==> config.mk <==
export PLATFORM = ihp-sg13g2
export DESIGN_NAME = pq_stream_sorter
export DESIGN_NICKNAME = d
export VERILOG_FILES = /design/src/rtl/pq_pkg.sv /design/src/rtl/pq_stream_sorter.sv
export SDC_FILE = /design/constraint.sdc
export NUM_CORES = 1
export LEC_CHECK = 0
export ABC_CLOCK_PERIOD_IN_PS = 940
export BUFFER_PORTS_ARGS = -buffer_cell sg13g2_buf_2
export CAP_MARGIN = 40
export CORE_MARGIN = 24
export CORE_UTILIZATION = 40
export CTS_CLUSTER_SIZE = 8
export DETAILED_ROUTE_END_ITERATION = 12
export PLACE_DENSITY = 0.78
export SYNTH_ARGS = -nofsm -noshare
export SYNTH_HDL_FRONTEND = slang
export SYNTH_SLANG_ARGS = --single-unit
==> constraint.sdc <==
create_clock -name clk -period 0.94 [get_ports clk]
set_input_delay 0 -clock clk [delete_from_list [all_inputs] [get_ports clk]]
set_output_delay 0 -clock clk [all_outputs]
set_load 0.02 [all_outputs]
==> src/rtl/pq_pkg.sv <==
// Shared types for the HWPQ interface: key/value item, empty marker and the
// sorter state type. PQ_SORTER_DESCEND_EN selects the descending key mapping
// used by pq_stream_sorter.
package pq_pkg;

  localparam int unsigned KEY_WIDTH   = 16;
  localparam int unsigned VAL_WIDTH   = 16;
  localparam int unsigned PQ_CAPACITY = 4;

  localparam logic [KEY_WIDTH-1:0] KEYINF = '1;

  typedef struct packed {
    logic [KEY_WIDTH-1:0] key;
    logic [VAL_WIDTH-1:0] val;
  } kv_t;

  localparam kv_t KV_EMPTY = '{key: KEYINF, val: '0};

  typedef enum logic [0:0] {SRT_LOAD, SRT_DRAIN} srt_state_t;

  // Key mapping between the stream domain and the queue domain. It is its
  // own inverse, so the same function is used in both directions.
  function automatic kv_t kv_map(input kv_t kv);
`ifdef PQ_SORTER_DESCEND_EN
    return '{key: ~kv.key, val: kv.val};
`else
    return kv;
`endif
  endfunction

endpackage

==> src/rtl/pq_stream_sorter.sv <==
// Client of an HWPQ: loads a batch from the input stream into the queue, then
// drains it to the output stream in key order. A batch larger than CAP is
// split into CAP-sized chunks and flags overflow.
// Macro PQ_SORTER_DESCEND_EN: emit keys in descending order.
module pq_stream_sorter
  import pq_pkg::*;
#(
  parameter int unsigned CAP = PQ_CAPACITY
) (
  input  logic clk,
  input  logic rst_n,
  input  logic in_valid,
  output logic in_ready,
  input  kv_t  in_kv,
  input  logic in_last,
  output logic out_valid,
  input  logic out_ready,
  output kv_t  out_kv,
  output logic out_last,
  output logic overflow,
  output logic pq_enq,
  output kv_t  pq_kvi,
  output logic pq_deq,
  input  kv_t  pq_kvo,
  input  logic pq_busy,
  input  logic pq_full,
  input  logic pq_empty
);

  localparam int unsigned CW = $clog2(CAP + 1);
  localparam logic [CW-1:0] CNT_ONE = CW'(1);

  srt_state_t    state_q, state_d;
  logic [CW-1:0] count_q, count_d;
  kv_t           out_kv_q, out_kv_d;
  logic          out_valid_q, out_valid_d;
  logic          out_last_q, out_last_d;
  logic          overflow_q, overflow_d;
  logic          alive_q;
  logic          accept;
  logic          reload;

  // Handshake and queue command strobes; alive_q holds in_ready low in reset.
  always_comb begin
    in_ready = alive_q & (state_q == SRT_LOAD) & ~pq_busy & ~pq_full;
    accept   = in_valid & in_ready;
    reload   = (state_q == SRT_DRAIN) & (~out_valid_q | out_ready) &
               ~pq_empty & ~pq_busy & (count_q != '0);
    pq_enq   = accept;
    pq_kvi   = accept ? kv_map(in_kv) : KV_EMPTY;
    pq_deq   = reload;
  end

  // Next-state: count items in during LOAD, stream them out during DRAIN.
  always_comb begin
    state_d     = state_q;
    count_d     = count_q;
    out_kv_d    = out_kv_q;
    out_valid_d = out_valid_q;
    out_last_d  = out_last_q;
    overflow_d  = overflow_q;
    case (state_q)
      SRT_LOAD: begin
        if (accept) begin
          count_d = count_q + CNT_ONE;
          if (in_last) state_d = SRT_DRAIN;
        end else if (pq_full && count_q != '0) begin
          // queue filled before in_last: drain this chunk, rest follows later
          overflow_d = 1'b1;
          state_d    = SRT_DRAIN;
        end
      end
      SRT_DRAIN: begin
        if (reload) begin
          out_kv_d    = kv_map(pq_kvo);
          out_valid_d = 1'b1;
          out_last_d  = (count_q == CNT_ONE);
          count_d     = count_q - CNT_ONE;
        end else if (out_valid_q && out_ready) begin
          out_valid_d = 1'b0;
          out_last_d  = 1'b0;
          if (out_last_q) state_d = SRT_LOAD;
        end
      end
      default: state_d = SRT_LOAD;
    endcase
  end

  // State and output registers.
  always_ff @(posedge clk or negedge rst_n) begin
    if (!rst_n) begin
      state_q     <= SRT_LOAD;
      count_q     <= '0;
      out_kv_q    <= KV_EMPTY;
      out_valid_q <= 1'b0;
      out_last_q  <= 1'b0;
      overflow_q  <= 1'b0;
      alive_q     <= 1'b0;
    end else begin
      state_q     <= state_d;
      count_q     <= count_d;
      out_kv_q    <= out_kv_d;
      out_valid_q <= out_valid_d;
      out_last_q  <= out_last_d;
      overflow_q  <= overflow_d;
      alive_q     <= 1'b1;
    end
  end

  assign out_kv    = out_kv_q;
  assign out_valid = out_valid_q;
  assign out_last  = out_last_q;
  assign overflow  = overflow_q;

endmodule

==> impl_metrics.ini, run 1 <==
[logic_synthesis]
synth_comb_area_leader = simple AND/OR/NAND/NOR gates
syn_inst = 184
synth_ff_type = dfrbpq_1
yosys.area_share.xor_xnor_pct = 1.22
synth_seq_area_share_pct = 55.0
synth_cell_types = 25
synth_mux_area_share_pct = 8.15
synth-seq-cells = 40
netlist_area_um2 = 3560
synth_compound_area_share_pct = 7.43
synth-simple-area-share_pct = 17.2
syn_nets = 256
synth_warnings = 1
syn_avg_cell_area_um2 = 19.4

[hold_path]
hold_start = in_last
hold_path.class = primary input to flop
min_to = state_q
min_delay_path_depth = 3

[cts]
clkTransAtPathRegs_ns = 0.04
clock_sinks = 40
insertion_delay_ns = 0.22
clock_path_buffers = 2
cts_tree = built
numCtsBuffers = 9
h-tree-depth = 3
cts_root_buffer = buf_4

[grt]
grt_max_degree = 9
grt_pass1_vias = 2127
grt_overflow = 0
grt_antenna_before_repair = 0
grt_pass1_wl_mm = 16.4
grt_usage_pct = 7.68

[critical_path]
r2r-end = count_q[1]
path_delay_family = buffers and inverters
crit_chain = nand2b_2, nor4_2, buf_8, buf_16, buf_16, nand2b_1, buf_2
cpPeakStageDelay_ns = 0.19
start_kind = flop
worstPathRequired_ns = 0.94
path_buf_inv = 4
cp-end-kind = primary output
reg2reg_depth = 8
path_class = flop to primary output
critPathMaxFanout = 7
worstReg2RegStart = state_q
arrival_ns = 1.11
worst_path_max_delay_cell = dfrbpq_2
r2r_setup_slack_ns = -0.15
crit_top_cell = buf_16

[job]
cap_violations = 0

[final_layout]
layout_commonest_cell = buf_2
drive_gt1_share_pct = 45.9
syn2layout_area_growth_pct = 77.4
fin_nets = 474
mostFrequentLayoutCells = buf_2, dfrbpq_1, dlygate4sd3_1, buf_8, buf_1
fill_cells = 353
diodes = 0

[power]
peakVddDrop_v = 0.0117
power_mw = 7.23
p_leak_nw = 214
p_per_area_nw_per_um2 = 1140

[sta]
clock.fmax_ghz = 0.903
fin_crit_sh_pct = 118
clock_skew_ns = 0.00550
drv_fanout = 0
hold_violations = 0
rsz0062_at_grt = yes
hold_ws_ns = 0.0449
slew_viol_final = 0
timing.slew.headroom_pct = 90.9
tightest_slew_ns = 0.229
setup_viol = 70
worst_slack_ns = -0.168
layout_min_cycle_time_ns = 1.11

[floorplanning]
core_region_area_um2 = 8530
io_pins = 142
start_util_pct = 41.8
tap_cells = 0
fp.dieH_um = 142
dieArea_um2 = 20300
fp.dieW_um = 142
fp-row-count = 24

[drt]
ant_nets = 0
wl_per_cell_um = 29.7
drt_iter0_markers = 147
routed_wirelength_mm = 12.1
firstDrtPassIters = 4
via_per_inst = 5.10
drcViolationCount = 0
vias = 2075

[outcome]
violations = setup timing
status = finished, violations left

[placement]
port_buffers = 141
post-place-ws_ns = -0.0275
dp_hpwl_mm = 8.43
place_congestion = 0.608
-- area by class of cell --
class | instances | area, um2 | area share [%]
Timing Repair Buffer | 218 | 2830 | 44.7
Multi-Input combinational cell | 113 | 1240 | 19.6
Sequential cell | 40 | 1960 | 31.1
Clock buffer | 16 | 181 | 2.87
Tie cell | 1 | 7.26 | 0.115
Inverter | 19 | 103 | 1.64
-- timing repair --
action / in CTS / in global routing
setup buffers: 10 / 5
pin swaps: 15 / 3
endpoints found under the setup margin: 56 / 71
gates cloned: 0 / 0
hold buffers: 32 / 0
endpoints found under the hold margin: 32 / 0
gates resized for setup: 40 / 11
-- report_power, final --
part	switching, mW	internal [mW]
combinational	1.35	1.43
sequential	0.256	3.35
clock	0.412	0.435
-- tightest hold or removal path, cell delays in order --
cell and delay [ns]:
buf_2 0.05, a221oi_1 0.08, nor2_1 0.06
-- cells in the mapped netlist (all sizes together) (2+ instances only) --
master | count | share of area, %
xnor2 | 2 | 0.81
nand2 | 4 | 0.81
a21o | 3 | 1.1
inv | 19 | 2.9
nor4 | 2 | 1.2
buf | 11 | 7.9
dfrbpq | 40 | 55
nor3 | 4 | 1.0
nor2b | 3 | 0.76
a221oi | 2 | 0.81
o21ai | 3 | 0.76
and2 | 17 | 4.3
mux2 | 16 | 8.1
nor2 | 19 | 3.9
a21oi | 17 | 4.5
nand2b | 18 | 4.9
-- metal layers --
layer / vias up / track usage [%] / wire, um
Metal3: 36 / 10.6 / 4540
Metal5: - / 0 / 0
Metal1: 1064 / - / -
Metal4: 0 / 0.0924 / 300
Metal2: 975 / 21.4 / 7250
-- sequential cells by signal, indices dropped and copies added (netlist names) --
| signal | cells |
|---|---|
| out_last | 1 |
| overflow | 1 |
| alive_q | 1 |
| state_q | 1 |
| out_kv | 32 |
| count_q | 3 |
| out_valid | 1 |
-- through the flow --
step	utilization [%]	setup TNS, ns	area (um2)	cells
CTS	72.6	-5.04	6190	402
finish	74.1	-7.85	6320	407
detailed placement	57.7	-0.150	4920	344
floorplan	-	0	3570	184
global route	74.1	-12.90	6320	407
global placement	57.7	0	4920	344
-- logic make-up (layout without fill, tap and decap cells) --
| kind of cell | count (synthesis) | in the layout |
|---|---|---|
| compound gates | 26 | 26 |
| xor+xnor | 3 | 3 |
| buf+inv | 30 | 253 |
| flops | 40 | 40 |
| simple gates | 68 | 68 |
| mux | 16 | 16 |
| other cells | 1 | 1 |
-- worst max-delay path by stage --
stage / depth (start not counted) / end / start
after detailed placement: 6 / out_kv[17] / count_q[1]
after global placement: 6 / out_kv[26] / out_valid
final: 7 / pq_kvi[25] / state_q
after CTS: 7 / pq_kvi[25] / state_q
after global routing: 7 / pq_deq / state_q
after floorplan: 6 / out_kv[0] / state_q
No activity file was read; power rests on OpenSTA's default activity.
==> run 2: changes to the inputs <==
--- a/config.mk
+++ b/config.mk
@@ -6,13 +6,12 @@
 export NUM_CORES = 1
 export LEC_CHECK = 0
 export ABC_CLOCK_PERIOD_IN_PS = 940
-export BUFFER_PORTS_ARGS = -buffer_cell sg13g2_buf_2
 export CAP_MARGIN = 40
 export CORE_MARGIN = 24
 export CORE_UTILIZATION = 40
 export CTS_CLUSTER_SIZE = 8
 export DETAILED_ROUTE_END_ITERATION = 12
-export PLACE_DENSITY = 0.78
+export DONT_BUFFER_PORTS = 1
 export SYNTH_ARGS = -nofsm -noshare
 export SYNTH_HDL_FRONTEND = slang
 export SYNTH_SLANG_ARGS = --single-unit
==> run 2 against run 1 <==
Effect of this change:
- the run ends with fanout limit, setup timing unresolved
- largest power group unchanged
- combinational power shrank 36%
- via count shrank 26%
- worst hold slack gained 0.0094 ns
- critical path depth shrank 1
- power shrank 10%
==> impl_metrics.ini, run 2 (synthesized netlist as in run 1, its figures left out) <==
[outcome]
status = finished, violations left
violations = fanout limit, setup timing

[grt]
grt_overflow = 0
grt_usage_pct = 6.59
grt_pass1_vias = 1639
grt_antenna_before_repair = 0
grt_max_degree = 41
grt_pass1_wl_mm = 13.8

[placement]
place_area_um2 = 3800
dp_hpwl_mm = 7.27
dp.cells = 218
place_congestion = 0.624
port_buffers = 0

[final_layout]
final_cells = 287
layout_commonest_cell = dfrbpq_1
largest_reg_flops = 32
diodes = 0
design_area_um2 = 5040
drive_gt1_share_pct = 28.2
syn2layout_area_growth_pct = 41.4
mostFrequentLayoutCells = dfrbpq_1, dlygate4sd3_1, buf_4
fin_nets = 354

[floorplanning]
fp-row-count = 24
tap_cells = 0
core_region_area_um2 = 8530
fp.dieH_um = 142
fp.dieW_um = 142
start_util_pct = 41.8
dieArea_um2 = 20300
io_pins = 142

[drt]
drt_iter0_markers = 86
via_per_inst = 5.38
wl_per_cell_um = 34.8
ant_nets = 0
vias = 1545
drcViolationCount = 0
firstDrtPassIters = 4
routed_wirelength_mm = 10.0

[sta]
slew_viol_final = 0
fin_crit_sh_pct = 115
hold_ws_ns = 0.0543
clock_skew_ns = 0.00357
worst_slack_ns = -0.145
clock.fmax_ghz = 0.922
setup_viol = 68
hold_violations = 0
tns_ns = -6.52
drv_fanout = 1
rsz0062_at_grt = yes
layout_min_cycle_time_ns = 1.09
tightest_slew_ns = 0.175
timing.slew.headroom_pct = 93.0

[cts]
h-tree-depth = 3
clock_sinks = 40
clkTransAtPathRegs_ns = 0.04
clock_path_buffers = 2
numCtsBuffers = 9
insertion_delay_ns = 0.22
cts_root_buffer = buf_4
cts_tree = built

[power]
p_leak_nw = 270
peakVddDrop_v = 0.00779
p_per_area_nw_per_um2 = 1290
power_mw = 6.50

[job]
cap_violations = 0

[hold_path]
hold_path.class = primary input to flop

[critical_path]
start_kind = flop
path_class = flop to primary output
cp-end-kind = primary output
worstPathRequired_ns = 0.94
arrival_ns = 1.09
critPathMaxFanout = 8
## run 2: changes by cell type in the layout (fill, tap and decap cells not counted), moves of 6 or more
cell and delta:
buf_2 -114, and2_1 -14, buf_4 +14, buf_1 -6, buf_8 -16, and2_2 +14
## run 2: path summary, 6_finish.rpt
path,from,to,slack (ns),cells past startpoint
max,state_q,pq_kvi[11],-0.15,6
min,pq_full,count_q[2],0.05,4
max reg2reg,state_q,out_kv[6],-0.14,7
min reg2reg,out_kv[28],out_kv[28],0.31,2
max in group asynchronous,rst_n,out_kv[23],0.44,2
min in group asynchronous,rst_n,out_last,0.46,2
## run 2: area by class of cell
class / count / area, um2
Inverter: 19 / 103
Timing Repair Buffer: 98 / 1520
Clock buffer: 16 / 181
Tie cell: 1 / 7.26
Multi-Input combinational cell: 113 / 1260
Fill cell: 427 / 3490
Sequential cell: 40 / 1960
## run 2: where the power goes
group          total, mW  switching [mW]  internal, mW
logic               1.79           0.895         0.896
registers           3.88           0.524          3.36
clock network      0.832           0.397         0.435
total               6.50            1.82          4.69
## run 2: worst max-delay path, stage by stage (launching register included)
cell,delay [ns]
dfrbpq_2,0.20
nand2b_2,0.11
nor4_2,0.14
buf_2,0.13
buf_8,0.09
buf_16,0.07
and2_2,0.13
## run 2: repair_timing
action,in CTS,in global routing
hold buffers,36,2
setup buffers,14,5
endpoints found under the setup margin,50,71
pin swaps,17,4
endpoints found under the hold margin,76,40
gates resized for setup,42,8
## run 2: routing by layer
layer   global-route usage, %  vias to the layer above  routed length, um
Metal1                      -                      826                  -
Metal2                   18.5                      703               6060
Metal3                   9.03                       16               3820
Metal4                      0                        0                121
Metal5                      0                        -                  0
## run 2: per-stage QoR
step,util [%],worst slack [ns]
2_1_floorplan,-,0.0108
3_3_place_gp,44.6,0.00297
3_5_place_dp,44.6,-0.0270
4_1_cts,57.5,-0.186
5_1_grt,59.1,-0.246
6_report,59.1,-0.145
==> run 3: changes to the inputs <==
--- a/config.mk
+++ b/config.mk
@@ -8,7 +8,7 @@
 export ABC_CLOCK_PERIOD_IN_PS = 940
 export CAP_MARGIN = 40
 export CORE_MARGIN = 24
-export CORE_UTILIZATION = 40
+export CORE_UTILIZATION = 30
 export CTS_CLUSTER_SIZE = 8
 export DETAILED_ROUTE_END_ITERATION = 12
 export DONT_BUFFER_PORTS = 1
==> run 3 against run 2 <==
Effect of this change:
- the run still ends with fanout limit, setup timing unresolved
- die area rose by 22%
- final cell count fell by 1.4%
- register-to-register slack better by 0.04 ns
- fmax down 3.2%
- power increased by 0.52%
- critical path type unchanged
- sequential power about the same
==> impl_metrics.ini, run 3 (synthesized netlist as in run 1, its figures left out) <==
[outcome]
status = finished, violations left
violations = fanout limit, setup timing

[cts]
clock_sinks = 40
h-tree-depth = 3
clkTransAtPathRegs_ns = 0.04
cts_tree = built
insertion_delay_ns = 0.23
clock_path_buffers = 2
numCtsBuffers = 9
cts_root_buffer = buf_4

[critical_path]
worstPathRequired_ns = 0.94
critPathMaxFanout = 8
r2r_setup_slack_ns = -0.10
path_buf_inv = 4
path_class = flop to primary output
reg2reg_depth = 7
start_kind = flop
worst_path_max_delay_cell = dfrbpq_2
arrival_ns = 1.12
worstReg2RegStart = state_q
cp-end-kind = primary output
path_delay_family = buffers and inverters
crit_chain = buf_2, nand2b_2, nor4_2, buf_2, buf_8, nand2b_1, buf_4
r2r-end = out_kv[15]
cpPeakStageDelay_ns = 0.19
setup.worst_path.start = state_q
cp_num_cells = 7
endpoint = pq_kvi[23]
crit_top_cell = buf_2

[sta]
clock_skew_ns = 0.00231
drv_fanout = 1
timing.slew.headroom_pct = 92.8
rsz0062_at_grt = yes
hold_violations = 0
clock.fmax_ghz = 0.892
layout_min_cycle_time_ns = 1.12
slew_viol_final = 0
tns_ns = -7.82
hold_ws_ns = 0.0576
setup_viol = 70
tightest_slew_ns = 0.180
worst_slack_ns = -0.182
fin_crit_sh_pct = 119

[floorplanning]
io_pins = 142
tap_cells = 0
fp-row-count = 28
start_util_pct = 30.9
dieArea_um2 = 24600
core_region_area_um2 = 11500
fp.dieH_um = 157
fp.dieW_um = 157

[hold_path]
hold_path.class = primary input to flop

[power]
peakVddDrop_v = 0.00922
p_per_area_nw_per_um2 = 1290
p_leak_nw = 452
power_mw = 6.54

[final_layout]
final-seq-area_um2 = 1960
largest_reg_flops = 32
diodes = 0
multiInputGateArea_um2 = 1270
layout_commonest_cell = dfrbpq_1
drive_gt1_share_pct = 29.0
fin_nets = 350
postLayoutCoreUtil_pct = 43.9
syn2layout_area_growth_pct = 42.0
design_area_um2 = 5060
mostFrequentLayoutCells = dfrbpq_1, dlygate4sd3_1, buf_4
fill_cells = 680

[placement]
port_buffers = 0
dp_hpwl_mm = 7.34
place_congestion = 0.638
place_area_um2 = 3800

[drt]
vias = 1558
drt_iter0_markers = 69
routed_wirelength_mm = 10.0
firstDrtPassIters = 4
drcViolationCount = 0
via_per_inst = 5.51
ant_nets = 0
wl_per_cell_um = 35.4

[grt]
grt_antenna_before_repair = 0
grt_pass1_wl_mm = 14.1
grt_max_degree = 41
grt_pass1_vias = 1642
grt_usage_pct = 5.55
grt_overflow = 0

[job]
cap_violations = 0
## run 3: how the worst min path moves through the flow
stage,startpoint,to,slack (ns),cells past startpoint
4_1_cts,rst_n,out_kv[3],-0.13,0
3_3_place_gp,pq_kvo[23],out_kv[23],0.07,1
5_1_grt,pq_busy,out_last,0.06,4
2_1_floorplan,pq_full,in_ready,0.06,1
6_report,pq_busy,out_last,0.06,4
3_5_place_dp,pq_kvo[25],out_kv[25],0.08,1
## run 3: worst reg2reg max path, stage by stage, from the launching register on
cell and delay (ns):
dfrbpq_2 0.19, buf_1 0.08, nand2b_2 0.06, nor4_2 0.14, buf_8 0.13, buf_8 0.08
buf_8 0.08, mux2_1 0.16
## run 3: layer usage
metal	vias up	part of all wire (%)	wire, um	track usage [%]
Metal1	817	-	-	-
Metal2	735	61	6150	15.3
Metal3	6	38	3860	7.79
Metal4	0	0.13	13	0
Metal5	-	0	0	0
## run 3: timing repair
item,4_1_cts,5_1_grt
pin swaps,9,12
hold buffers,36,2
resized for setup,44,21
endpoints found under the setup margin,60,72
endpoints found under the hold margin,76,40
setup buffers,13,2
## run 3: through the flow
| stage | setup WS, ns | instances |
|---|---|---|
| after floorplan | 0.0108 | 184 |
| after global placement | -0.0221 | 220 |
| after detailed placement | -0.0804 | 220 |
| after CTS | -0.269 | 280 |
| after global routing | -0.285 | 283 |
| final | -0.182 | 283 |
## run 3: final cells by class
cell class | count | area share (%)
inverter | 19 | 2.04
sequential | 40 | 38.8
clock buffer | 16 | 3.59
multi-input combinational | 113 | 25.0
timing repair buffer | 94 | 30.4
tie | 1 | 0.143
## run 3: report_power, final
part           internal, mW  switching (mW)  total (mW)
clock                 0.434           0.403       0.838
combinational         0.933           0.889        1.82
sequential             3.36           0.520        3.88
total                  4.72            1.81        6.54
